## src/rtl/interrupt_requester_if.sv

```systemverilog
// interrupt_requester_if: req/ack/id handshake between an interrupt source and the controller.
interface interrupt_requester_if;
    logic       interrupt_req;
    logic       interrupt_ack;
    logic [7:0] interrupt_id;
    modport master (output interrupt_req, output interrupt_id, input interrupt_ack);
    modport slave  (input interrupt_req, input interrupt_id, output interrupt_ack);
endinterface

```

## src/rtl/interrupt_requester.sv

```systemverilog
// interrupt_requester: latches event pulses as pending and issues one interrupt request at a time.
// Define ROUND_ROBIN_EN for rotating priority; otherwise the lowest unmasked pending index wins.
module interrupt_requester #(
    parameter int NUM_SRC     = 8,
    parameter int ID_BASE     = 0,
    parameter int ACK_TIMEOUT = 255
) (
    input  logic                  clk,
    input  logic                  rst_n,
    input  logic [NUM_SRC-1:0]    event_in,
    input  logic [NUM_SRC-1:0]    event_mask,
    interrupt_requester_if.master irq,
    output logic [NUM_SRC-1:0]    pending,
    output logic                  busy,
    output logic                  timeout_err,
    input  logic                  err_clr
);
    localparam int IW = NUM_SRC > 1 ? $clog2(NUM_SRC) : 1;
    localparam int CW = $clog2(ACK_TIMEOUT + 1);

    typedef enum logic [1:0] {IDLE, REQ, GAP} state_t;

    state_t             state;
    logic [IW-1:0]      idx;
    logic [IW-1:0]      win_idx;
    logic               win_vld;
    logic [CW-1:0]      cnt;
    logic [CW-1:0]      cnt_nxt;
    logic [NUM_SRC-1:0] cand;
    logic [NUM_SRC-1:0] ack_clr;
    logic               acked;
    logic               req;
    logic [7:0]         id;

    assign cand              = pending & event_mask;
    assign acked             = state == REQ && irq.interrupt_ack;
    assign ack_clr           = acked ? NUM_SRC'(1) << idx : '0;
    assign cnt_nxt           = cnt + CW'(1);
    assign busy              = state != IDLE;
    assign irq.interrupt_req = req;
    assign irq.interrupt_id  = id;

`ifdef ROUND_ROBIN_EN
    logic [IW-1:0] rr_ptr;

    always_comb begin
        win_vld = 1'b0;
        win_idx = '0;
        for (int k = 0; k < NUM_SRC; k++)
            if (!win_vld && cand[(int'(rr_ptr) + k) % NUM_SRC]) begin
                win_vld = 1'b1;
                win_idx = IW'((int'(rr_ptr) + k) % NUM_SRC);
            end
    end
`else
    always_comb begin
        win_vld = |cand;
        win_idx = '0;
        for (int k = NUM_SRC - 1; k >= 0; k--)
            if (cand[k]) win_idx = IW'(k);
    end
`endif

    // GAP arbitrates like IDLE so back-to-back requests are spaced by a single low cycle
    always_ff @(posedge clk or negedge rst_n) begin
        if (!rst_n) begin
            state       <= IDLE;
            pending     <= '0;
            idx         <= '0;
            cnt         <= '0;
            req         <= 1'b0;
            id          <= '0;
            timeout_err <= 1'b0;
`ifdef ROUND_ROBIN_EN
            rr_ptr      <= '0;
`endif
        end else begin
            pending <= (pending & ~ack_clr) | event_in;
            if (err_clr) timeout_err <= 1'b0;
            case (state)
                REQ: begin
                    if (irq.interrupt_ack) begin
                        req   <= 1'b0;
                        state <= GAP;
`ifdef ROUND_ROBIN_EN
                        rr_ptr <= idx == IW'(NUM_SRC - 1) ? '0 : idx + IW'(1);
`endif
                    end else if (cnt_nxt == CW'(ACK_TIMEOUT)) begin
                        req         <= 1'b0;
                        timeout_err <= 1'b1;
                        state       <= GAP;
                    end else begin
                        cnt <= cnt_nxt;
                    end
                end
                default: begin
                    if (win_vld) begin
                        state <= REQ;
                        idx   <= win_idx;
                        id    <= 8'(ID_BASE) + 8'(win_idx);
                        cnt   <= '0;
                        req   <= 1'b1;
                    end else begin
                        state <= IDLE;
                    end
                end
            endcase
        end
    end
endmodule
```

## src/flat_wrapper.sv

```systemverilog
// flat-port wrapper written by rule: the top's interface ports become plain ports
module interrupt_requester_flat 
#(
    parameter int NUM_SRC     = 8,
    parameter int ID_BASE     = 0,
    parameter int ACK_TIMEOUT = 255
)
  (clk, rst_n, event_in, event_mask, pending, busy, timeout_err, err_clr, irq_interrupt_req, irq_interrupt_id, irq_interrupt_ack);
  interrupt_requester_if irq_i ();
  input  logic clk;
  input  logic rst_n;
  input  logic [NUM_SRC-1:0] event_in;
  input  logic [NUM_SRC-1:0] event_mask;
  output logic [NUM_SRC-1:0] pending;
  output logic busy;
  output logic timeout_err;
  input  logic err_clr;
  output wire logic [$bits(irq_i.interrupt_req)-1:0] irq_interrupt_req;
  output wire logic [$bits(irq_i.interrupt_id)-1:0] irq_interrupt_id;
  input wire logic [$bits(irq_i.interrupt_ack)-1:0] irq_interrupt_ack;
  assign irq_interrupt_req = irq_i.interrupt_req;
  assign irq_interrupt_id = irq_i.interrupt_id;
  assign irq_i.interrupt_ack = irq_interrupt_ack;
  interrupt_requester #(.NUM_SRC(NUM_SRC), .ID_BASE(ID_BASE), .ACK_TIMEOUT(ACK_TIMEOUT)) u_core (.clk(clk), .rst_n(rst_n), .event_in(event_in), .event_mask(event_mask), .irq(irq_i), .pending(pending), .busy(busy), .timeout_err(timeout_err), .err_clr(err_clr));
endmodule
```

## config.mk

```make
export PLATFORM = ihp-sg13g2
export DESIGN_NAME = interrupt_requester_flat
export DESIGN_NICKNAME = d
export VERILOG_FILES = /design/src/rtl/interrupt_requester_if.sv /design/src/rtl/interrupt_requester.sv /design/src/flat_wrapper.sv
export SDC_FILE = /design/constraint.sdc
export NUM_CORES = 1
export LEC_CHECK = 0
export BUFFER_PORTS_ARGS = -buffer_cell sg13g2_buf_2
export CORE_MARGIN = 25
export CORE_UTILIZATION = 52
export DETAILED_ROUTE_END_ITERATION = 8
export GPL_ROUTABILITY_DRIVEN = 0
export MAX_ROUTING_LAYER = Metal4
export PLACE_DENSITY = 0.8
export SYNTH_ARGS = -nofsm -noshare
export SYNTH_HDL_FRONTEND = slang
export SYNTH_SLANG_ARGS = --single-unit
```

## constraint.sdc

```tcl
create_clock -name clk -period 1.6 [get_ports clk]
set_clock_uncertainty 0.2 [all_clocks]
set_input_delay 0.4 -clock clk [delete_from_list [all_inputs] [get_ports clk]]
set_output_delay 0.4 -clock clk [all_outputs]
set_load 0.1 [all_outputs]
```

==> metrics.csv, run 1 <==
metric;value;unit
maxCapViolations;0;
post-route-min-period;1.39;ns
port_buffers;33;
synth_seq_cells;23;
ir_drop;6740;uV
worstHoldPathType;flop to flop;
cp_slowest_stage_delay;0.24;ns
grt_setup_unrepaired;no;
leakage;108;nW
rows;17;
power.total;1.92;mW
nets;204;
dr.pass1.iters;4;
n_antenna_cell;0;
end_kind;flop;
timing.setup.tns;0;ns
cp_cell_sequence;and4_1 -> nand4_1 -> buf_1 -> a221oi_1 -> or3_1;
multi_input_area;1000;um^2
yosysSeqAreaShare;49.9;%
via_count;1182;
ys_warn_count;1;
p_int;1.17;mW
seqPwrFrac;51.7;%
antenna_found_initial;0;
core;4190;um^2
dieWidth;116;um
max_freq;720;MHz
dpl_cell_area;2580;um^2
ff_latch_area;1130;um^2
p_sw;0.744;mW
numCtsBuffers;5;
syn_to_final_growth;16.6;%
routed_wl;5040;um
clock_latency;0.20;ns
worstMarginPinSlew;0.279;ns
crit_type;flop to flop;
nFillCells;229;
drv_fanout;0;
syn_area;2260;um^2
required;1.48;ns
grt_overflow;0;
grt_start_max_net_pins;9;
grt_pass1_vias;1208;
stdcell_area;2630;um^2
route.detailed.drc;0;
wl_per_cell;27.5;um
ctsResizeCount;0;
drtAntennaViolNets;0;
fin_crit_sh;86.8;%
power_density;727;nW/um^2
slew_viol_final;0;
swShare;38.8;%
htreeDepth;2;
finalHoldViolations;0;
reg2reg_setup_slack;0.21;ns
crit_buf_inv;1;
synth_area_leader_cell;dfrbpq_1;
die_area;13400;um^2
place_ws;0.0879;ns
crit_path_start_kind;flop;
combPwrFrac;38.7;%
finalSetupViolations;0;
hold_slack;0.107;ns
cpMaxStageDelayCell;dfrbpq_1;
syn_inst;139;
drt-initial-drc-count;128;
root_buffer;buf_2;
cts_tree;built;
pin_count;39;
path_max_fanout;6;
numClockSinks;23;
clockBufferDepth;2;
viasPerCell;6.46;
cp_top_family;simple AND/OR/NAND/NOR gates;
yosysUniqueCellTypes;28;
fin_ws;0.210;ns
cts_setup_buffers;0;
slew-limit-headroom;88.9;%
grt_use_total;7.17;%
syn_avg_cell_area;16.2;um^2
grt_pass1_wl;7880;um
dp_hpwl;4170;um
die_h;116;um
hold_buffers;0;
crit_arrival;1.26;ns
power_frac_clock;9.6;%
start_util;53.8;%
cts.clk_slew.worst_paths;0.07;ns
outcome;complete, no violations;
drive_above_1_share;21.9;%
netlist.area_leader.share;49.9;%
taps;0;
synth_area_leaders;dfrbpq_1 (50%), o21ai_1 (5.2%), a21o_1 (4.5%);
-- state kept, by name, summed over array words and instances, names as in the netlist --
name                      count
u_core.state                  2
u_core.idx                    3
u_core.timeout_err            1
u_core.irq.interrupt_req      1
u_core.cnt                    8
u_core.pending                8
-- routing by layer --
metal	vias to the layer above	part of all wire, %	wire [um]	track usage (%)
Metal1	598	-	-	-
Metal2	544	57	2880	14.1
Metal3	40	40	2030	7.39
Metal4	0	2.6	133	0
Metal5	-	0	0	-
-- tightest hold or removal path, delay by kind of cell (launching register included) --
kind	cells	cell delay (ns)
flip-flops	1	0.19
AO/OA/AOI/OAI	1	0.04
AND/OR/NAND/NOR	1	0.05
-- layout by cell type, fill, tap and decap left out, drive strengths merged, types with 5 or more instances in the layout --
| cell | Yosys | routed |
|---|---|---|
| tielo | 1 | 5 |
| nand2b | 10 | 10 |
| nand2 | 9 | 9 |
| nand3 | 8 | 8 |
| o21ai | 13 | 13 |
| dfrbpq | 23 | 23 |
| a21oi | 8 | 8 |
| a22oi | 6 | 6 |
| nor2 | 6 | 6 |
| buf | 10 | 49 |
| inv | 7 | 8 |
| a21o | 8 | 8 |
-- power by group through the flow --
stage          clock network (mW)  logic (mW)  registers [mW]
3_5_place_dp                    0       0.735            1.00
4_1_cts                     0.189       0.737           0.989
2_1_floorplan                   0       0.337            1.22
5_1_grt                     0.209       0.785            1.00
6_report                    0.184       0.741           0.990
3_3_place_gp                    0       0.725            1.00
-- logic make-up (layout without fill, tap and decap cells) --
family | count (synthesis) | after routing | share of synthesized area [%]
AND/OR/NAND/NOR | 57 | 57 | 24.4
AO/OA/AOI/OAI | 39 | 39 | 18.4
flip-flops | 23 | 23 | 49.9
buffers and inverters | 17 | 57 | 5.39
other | 1 | 5 | 0.322
XOR/XNOR | 1 | 1 | 0.643
multiplexers | 1 | 1 | 0.884
-- synth_stat cells --
library cell / number
a21o_1: 8
a21oi_1: 8
a221oi_1: 4
a22oi_1: 6
and2_1: 3
and4_1: 4
buf_1: 7
buf_2: 2
buf_4: 1
dfrbpq_1: 23
inv_1: 7
mux2_2: 1
nand2_1: 9
nand2b_1: 10
nand3_1: 8
nand3b_1: 2
nand4_1: 4
nor2_1: 6
nor2b_1: 1
nor2b_2: 1
nor3_1: 1
nor4_1: 3
o21ai_1: 13
or2_1: 1
or3_1: 3
or4_1: 1
tielo: 1
xnor2_1: 1
-- area by class of cell --
class,instances,share of cell area (%)
clock buffers,5,1.72
clock inverters,1,0.207
inverters,7,1.45
multi-input cells,98,38.0
flip-flops and latches,23,42.8
tie cells,5,1.38
repair buffers,44,14.4
-- stage by stage --
stage          instances  util [%]
6_report             183      62.8
5_1_grt              183      62.8
4_1_cts              183      62.8
3_5_place_dp         177      61.5
3_3_place_gp         177      61.5
2_1_floorplan        143         -
-- final timing paths --
check | depth (start not counted) | start | endpoint
max | 5 | u_core.cnt[5]$_DFFE_PN0P_ | u_core.cnt[4]$_DFFE_PN0P_
min | 2 | u_core.timeout_err$_DFF_PN0_ | u_core.timeout_err$_DFF_PN0_
max reg2reg | 5 | u_core.cnt[5]$_DFFE_PN0P_ | u_core.cnt[4]$_DFFE_PN0P_
min reg2reg | 2 | u_core.timeout_err$_DFF_PN0_ | u_core.timeout_err$_DFF_PN0_
max in group asynchronous | 2 | rst_n | u_core.timeout_err$_DFF_PN0_
min in group asynchronous | 1 | rst_n | u_core.pending[3]$_DFF_PN0_
Note: power is estimated with default switching activity, not from simulation.
==> run 2: changes to the inputs <==
--- a/config.mk
+++ b/config.mk
@@ -12,2 +12,3 @@
 export GPL_ROUTABILITY_DRIVEN = 0
+export HOLD_SLACK_MARGIN = 0.08
 export MAX_ROUTING_LAYER = Metal4
@@ -17 +18,2 @@
 export SYNTH_SLANG_ARGS = --single-unit
+export TNS_END_PERCENT = 20
==> constraint.sdc (replaced) <==
create_clock -name clk -period 1.6 [get_ports clk]
set_clock_uncertainty 0.2 [all_clocks]
set_input_delay 0.08 -clock clk [delete_from_list [all_inputs] [get_ports clk]]
set_output_delay 0.08 -clock clk [all_outputs]
set_load 0.1 [all_outputs]
==> metrics.csv, run 2 (synthesis results as in run 1) <==
metric;value;unit;change
finalSetupViolations;0;;unchanged
syn_to_final_growth;35.2;%;
cts.clk_slew.worst_paths;0.06;ns;about the same
routed_wl;5720;um;+14%
grt_overflow;0;;unchanged
slew-limit-headroom;87.9;%;-1.0 points
start_util;53.8;%;unchanged
htreeDepth;2;;unchanged
biggestRegsByFlops;u_core.cnt: 8 flops, u_core.pending: 8 flops, u_core.idx: 3 flops;;
post-route-min-period;1.55;ns;+0.159 ns
viasPerCell;6.45;;-0.15%
wl_per_cell;27.7;um;+0.48%
cts_setup_buffers;0;;unchanged
grt_start_max_net_pins;9;;unchanged
slew_viol_final;0;;unchanged
dpl_cell_area;2560;um^2;-0.84%
n_antenna_cell;0;;unchanged
dp_hpwl;4030;um;-3.3%
nets;228;;+12%
crit_type;primary input to flop;;
timing.setup.tns;0;ns;unchanged
grt_use_total;8.37;%;+1.2 points
worstMarginPinSlew;0.305;ns;+0.0259 ns
die_h;116;um;unchanged
route.detailed.drc;0;;unchanged
worstHoldPathType;flop to flop;;
drive_above_1_share;19.3;%;-2.5 points
die_area;13400;um^2;unchanged
fin_crit_sh;96.8;%;+9.9 points
grt_pass1_wl;9010;um;+14%
timing.rr.end;u_core.pending[7]$_DFF_PN0_;;
pin_count;39;;unchanged
r2r_cells;5;;unchanged
root_buffer;buf_2;;
outcome;complete, no violations;;
clockBufferDepth;2;;unchanged
reg2reg_setup_slack;0.13;ns;-0.08 ns
crit_end;u_core.cnt[0]$_DFFE_PN0P_;;
crit_start;event_mask[5];;
mostFrequentLayoutCells;buf_2 (38), dlygate4sd3_1 (27), dfrbpq_1 (23);;
rows;17;;unchanged
dieWidth;116;um;unchanged
crit_path_start_kind;primary input;;
core;4190;um^2;unchanged
finalHoldViolations;0;;unchanged
leakage;95.9;nW;-12%
regToRegStartpoint;u_core.state[0]$_DFFE_PN0P_;;
drtAntennaViolNets;0;;unchanged
via_count;1335;;+13%
port_buffers;33;;unchanged
clock_latency;0.20;ns;about the same
ir_drop;6860;uV;+1.9%
maxCapViolations;0;;unchanged
antenna_found_initial;0;;unchanged
grt_pass1_vias;1325;;+9.7%
nFillCells;175;;-24%
taps;0;;unchanged
end_kind;flop;;
max_freq;646;MHz;-10%
drv_fanout;0;;unchanged
required;1.49;ns;about the same
layout_commonest_cell;buf_2;;
dr.pass1.iters;4;;unchanged
cts_tree;built;;
power_density;643;nW/um^2;-12%
numClockSinks;23;;unchanged
stdcell_area;3050;um^2;+16%
path_max_fanout;6;;unchanged
numCtsBuffers;5;;unchanged
grt_setup_unrepaired;no;;
drt-initial-drc-count;162;;+27%
crit_arrival;1.43;ns;+0.17 ns
## run 2: power breakdown
group | switching, mW | internal (mW) | total (mW)
logic | 0.553 | 0.235 | 0.788
clock network | 0.118 | 0.0644 | 0.182
registers | 0.0786 | 0.912 | 0.991
## run 2: layout make-up
type | instances | area, um^2 | share of cell area [%]
Timing Repair Buffer | 68 | 798 | 26.2
Multi-Input combinational cell | 98 | 1000 | 32.8
Inverter | 7 | 38.1 | 1.25
Clock buffer | 5 | 45.4 | 1.49
Sequential cell | 23 | 1130 | 36.9
Tie cell | 5 | 36.3 | 1.19
Clock inverter | 1 | 5.44 | 0.178
## run 2: worst min-delay path by stage
stage,start,depth (start not counted),slack [ns],to
4_1_cts,u_core.cnt[7]$_DFFE_PN0P_,2,0.13,u_core.cnt[7]$_DFFE_PN0P_
6_report,u_core.cnt[7]$_DFFE_PN0P_,2,0.13,u_core.cnt[7]$_DFFE_PN0P_
5_1_grt,u_core.cnt[7]$_DFFE_PN0P_,2,0.15,u_core.cnt[7]$_DFFE_PN0P_
3_3_place_gp,event_in[5],2,0.04,u_core.pending[5]$_DFF_PN0_
3_5_place_dp,event_in[3],2,0.04,u_core.pending[3]$_DFF_PN0_
2_1_floorplan,rst_n,0,-0.02,u_core.cnt[0]$_DFFE_PN0P_
## run 2: what timing repair did
action	in CTS	in global routing
endpoints found under the hold margin	23	0
endpoints found under the setup margin	0	0
hold buffers	27	0
gates resized for setup	0	0
## run 2: routing by layer
| metal | wire length [um] | GRT usage (%) | share of wire, % |
|---|---|---|---|
| Metal2 | 2950 | 15.8 | 52 |
| Metal3 | 2290 | 8.61 | 40 |
| Metal4 | 482 | 0.612 | 8.4 |
| Metal5 | 0 | - | 0 |
## run 2: critical path, stage by stage
cell and delay [ns]:
dlygate4sd3_1 0.37, buf_2 0.08, a22oi_1 0.15, nand4_1 0.32, a22oi_1 0.27, mux2_2 0.16
## run 2: stage by stage
stage	total power [mW]	util (%)	worst slack, ns	instances	hold slack [ns]
detailed placement	1.73	61.0	0.205	174	0.0442
finish	1.96	72.8	0.0514	207	0.129
global route	2.05	72.8	0.0158	207	0.148
global placement	1.72	61.0	0.240	174	0.0396
floorplan	1.56	-	0.0616	143	-0.0232
CTS	1.95	72.8	0.118	207	0.128
==> run 3: changes to the inputs <==
CELL_PAD_IN_SITES_DETAIL_PLACEMENT = 0   (was not set)
CELL_PAD_IN_SITES_GLOBAL_PLACEMENT = 1   (was not set)
CORE_UTILIZATION = 41   (was 52)
PLACE_DENSITY = not set   (was 0.8)
PLACE_DENSITY_LB_ADDON = 0.1   (was not set)
RECOVER_POWER = 25   (was not set)
==> metrics.csv, run 3 (synthesis results as in run 1) <==
metric;value;unit;change
n_antenna_cell;0;;unchanged
regToRegStartpoint;u_core.cnt[5]$_DFFE_PN0P_;;
fin_util;57.2;%;-16 points
drt-initial-drc-count;60;;-63%
grt_overflow;0;;unchanged
grt_setup_unrepaired;no;;
outcome;complete, no violations;;
r2r_cells;6;;+1
viasPerCell;5.83;;-9.6%
place_ws;0.252;ns;+0.0478 ns
drive_above_1_share;19.5;%;+0.19 points
slew_viol_final;0;;unchanged
p_sw;0.748;mW;-0.27%
cpMostUsedCell;a22oi_1;;
power_frac_clock;12.0;%;+2.7 points
power_density;668;nW/um^2;+4.0%
ir_drop;4640;uV;-32%
htreeDepth;2;;unchanged
start_util;42.8;%;-11 points
taps;0;;unchanged
maxCapViolations;0;;unchanged
path_max_fanout;4;;-2
grt_pass1_vias;1297;;-2.1%
reg2reg_setup_slack;0.20;ns;+0.07 ns
crit_end;u_core.cnt[0]$_DFFE_PN0P_;;
p_int;1.27;mW;+4.8%
cp_top_family;buffers and inverters;;
nets;226;;-0.88%
crit_type;primary input to flop;;
drv_fanout;0;;unchanged
fin_crit_sh;91.9;%;-4.9 points
syn_to_final_growth;33.8;%;
cpMaxStageDelayCell;dlygate4sd3_1;;
port_buffers;33;;unchanged
grt_use_total;6.61;%;-1.8 points
ff_latch_area;1130;um^2;+0.32%
crit_buf_inv;2;;unchanged
dpl_cell_area;2570;um^2;+0.28%
timing.rr.end;u_core.cnt[2]$_DFFE_PN0P_;;
rows;19;;+2
combPwrFrac;38.7;%;-1.5 points
hold_slack;0.0968;ns;-0.0327 ns
multi_input_area;1000;um^2;unchanged
route.detailed.drc;0;;unchanged
nFillCells;310;;+77%
stdcell_count;205;;-0.97%
whs_path_depth;2;;unchanged
end_kind;flop;;
seqPwrFrac;49.3;%;-1.2 points
numClockSinks;23;;unchanged
crit_arrival;1.34;ns;-0.09 ns
worstHoldPathType;flop to flop;;
cp_cell_sequence;dlygate4sd3_1 -> buf_2 -> a22oi_1 -> nand4_1 -> a22oi_1 -> mux2_2;;
grt_start_max_net_pins;9;;unchanged
die_area;15400;um^2;+15%
max_freq;680;MHz;+5.3%
stdcell_area;3020;um^2;-1.1%
power.total;2.02;mW;+2.9%
core;5270;um^2;+26%
root_buffer;buf_4;;
dp_cells;175;;+0.57%
slew-limit-headroom;82.9;%;-5.0 points
timing.setup.tns;0;ns;unchanged
biggestRegsByFlops;u_core.cnt: 8 flops, u_core.pending: 8 flops, u_core.idx: 3 flops;;
numCtsBuffers;5;;unchanged
crit_start;event_mask[7];;
mostFrequentLayoutCells;buf_2 (31), dlygate4sd3_1 (22), dfrbpq_1 (21);;
cp_slowest_stage_delay;0.37;ns;about the same
swShare;37.1;%;-1.2 points
layout_commonest_cell;buf_2;;
drtAntennaViolNets;0;;unchanged
worstMarginPinSlew;0.430;ns;+0.125 ns
antenna_found_initial;0;;unchanged
fin_ws;0.129;ns;+0.0779 ns
post-route-min-period;1.47;ns;-0.0779 ns
wl_per_cell;25.8;um;-6.7%
clock_latency;0.19;ns;about the same
cts.clk_slew.worst_paths;0.04;ns;-0.02 ns
grt_pass1_wl;8270;um;-8.2%
finalSetupViolations;0;;unchanged
dp_hpwl;4030;um;about the same
dieWidth;124;um;+7.2%
via_count;1195;;-10%
die_h;124;um;+7.2%
cp.depth;6;;unchanged
required;1.47;ns;-0.02 ns
cts_tree;built;;
pin_count;39;;unchanged
clockBufferDepth;2;;unchanged
dr.pass1.iters;4;;unchanged
routed_wl;5290;um;-7.6%
leakage;156;nW;+63%
finalHoldViolations;0;;unchanged
crit_path_start_kind;primary input;;
[run 3: how the worst min path moves through the flow]
stage                                               from  slack [ns]                              endpoint
finish                      u_core.timeout_err$_DFF_PN0_         0.1          u_core.timeout_err$_DFF_PN0_
global route        u_core.irq.interrupt_req$_DFFE_PN0P_        0.13  u_core.irq.interrupt_req$_DFFE_PN0P_
CTS                                        event_mask[2]         0.1             u_core.idx[1]$_DFFE_PN0P_
floorplan                                          rst_n       -0.02             u_core.cnt[0]$_DFFE_PN0P_
detailed placement                           event_in[6]        0.04           u_core.pending[6]$_DFF_PN0_
global placement                             event_in[0]        0.04           u_core.pending[0]$_DFF_PN0_
[run 3: final cells by class]
type / count / area share, %
Clock inverter: 1 / 0.180
Timing Repair Buffer: 66 / 24.3
Multi-Input combinational cell: 98 / 33.2
Tie cell: 5 / 1.20
Clock buffer: 5 / 2.40
Sequential cell: 23 / 37.4
Inverter: 7 / 1.26
[run 3: power by group through the flow]
stage / Combinational, mW / Clock [mW] / Sequential (mW)
2_1_floorplan: 0.337 / 0 / 1.22
3_3_place_gp: 0.733 / 0 / 1.00
3_5_place_dp: 0.729 / 0 / 1.01
4_1_cts: 0.784 / 0.245 / 0.993
5_1_grt: 0.835 / 0.267 / 1.01
6_report: 0.781 / 0.242 / 0.994
[run 3: per-layer routing]
metal	share of wire, %	wire, um	track usage (%)	up-vias
Metal1	-	-	-	646
Metal3	47	2470	8.05	10
Metal4	1.4	72	0	0
Metal2	52	2750	11.4	539
Metal5	0	0	-	-
[run 3: what timing repair did]
item                                   CTS  global route
gates resized for setup                  0             3
endpoints found under the hold margin   22             0
hold buffers                            23             0
setup endpoints to repair                0             1
setup buffers                            0             2
[run 3: tightest hold or removal path, delay by kind of cell (launching register included)]
kind,cells,cell delay (ns)
AOI/OAI and AO/OA,1,0.04
DFF,1,0.18
and+or+nand+nor,1,0.04
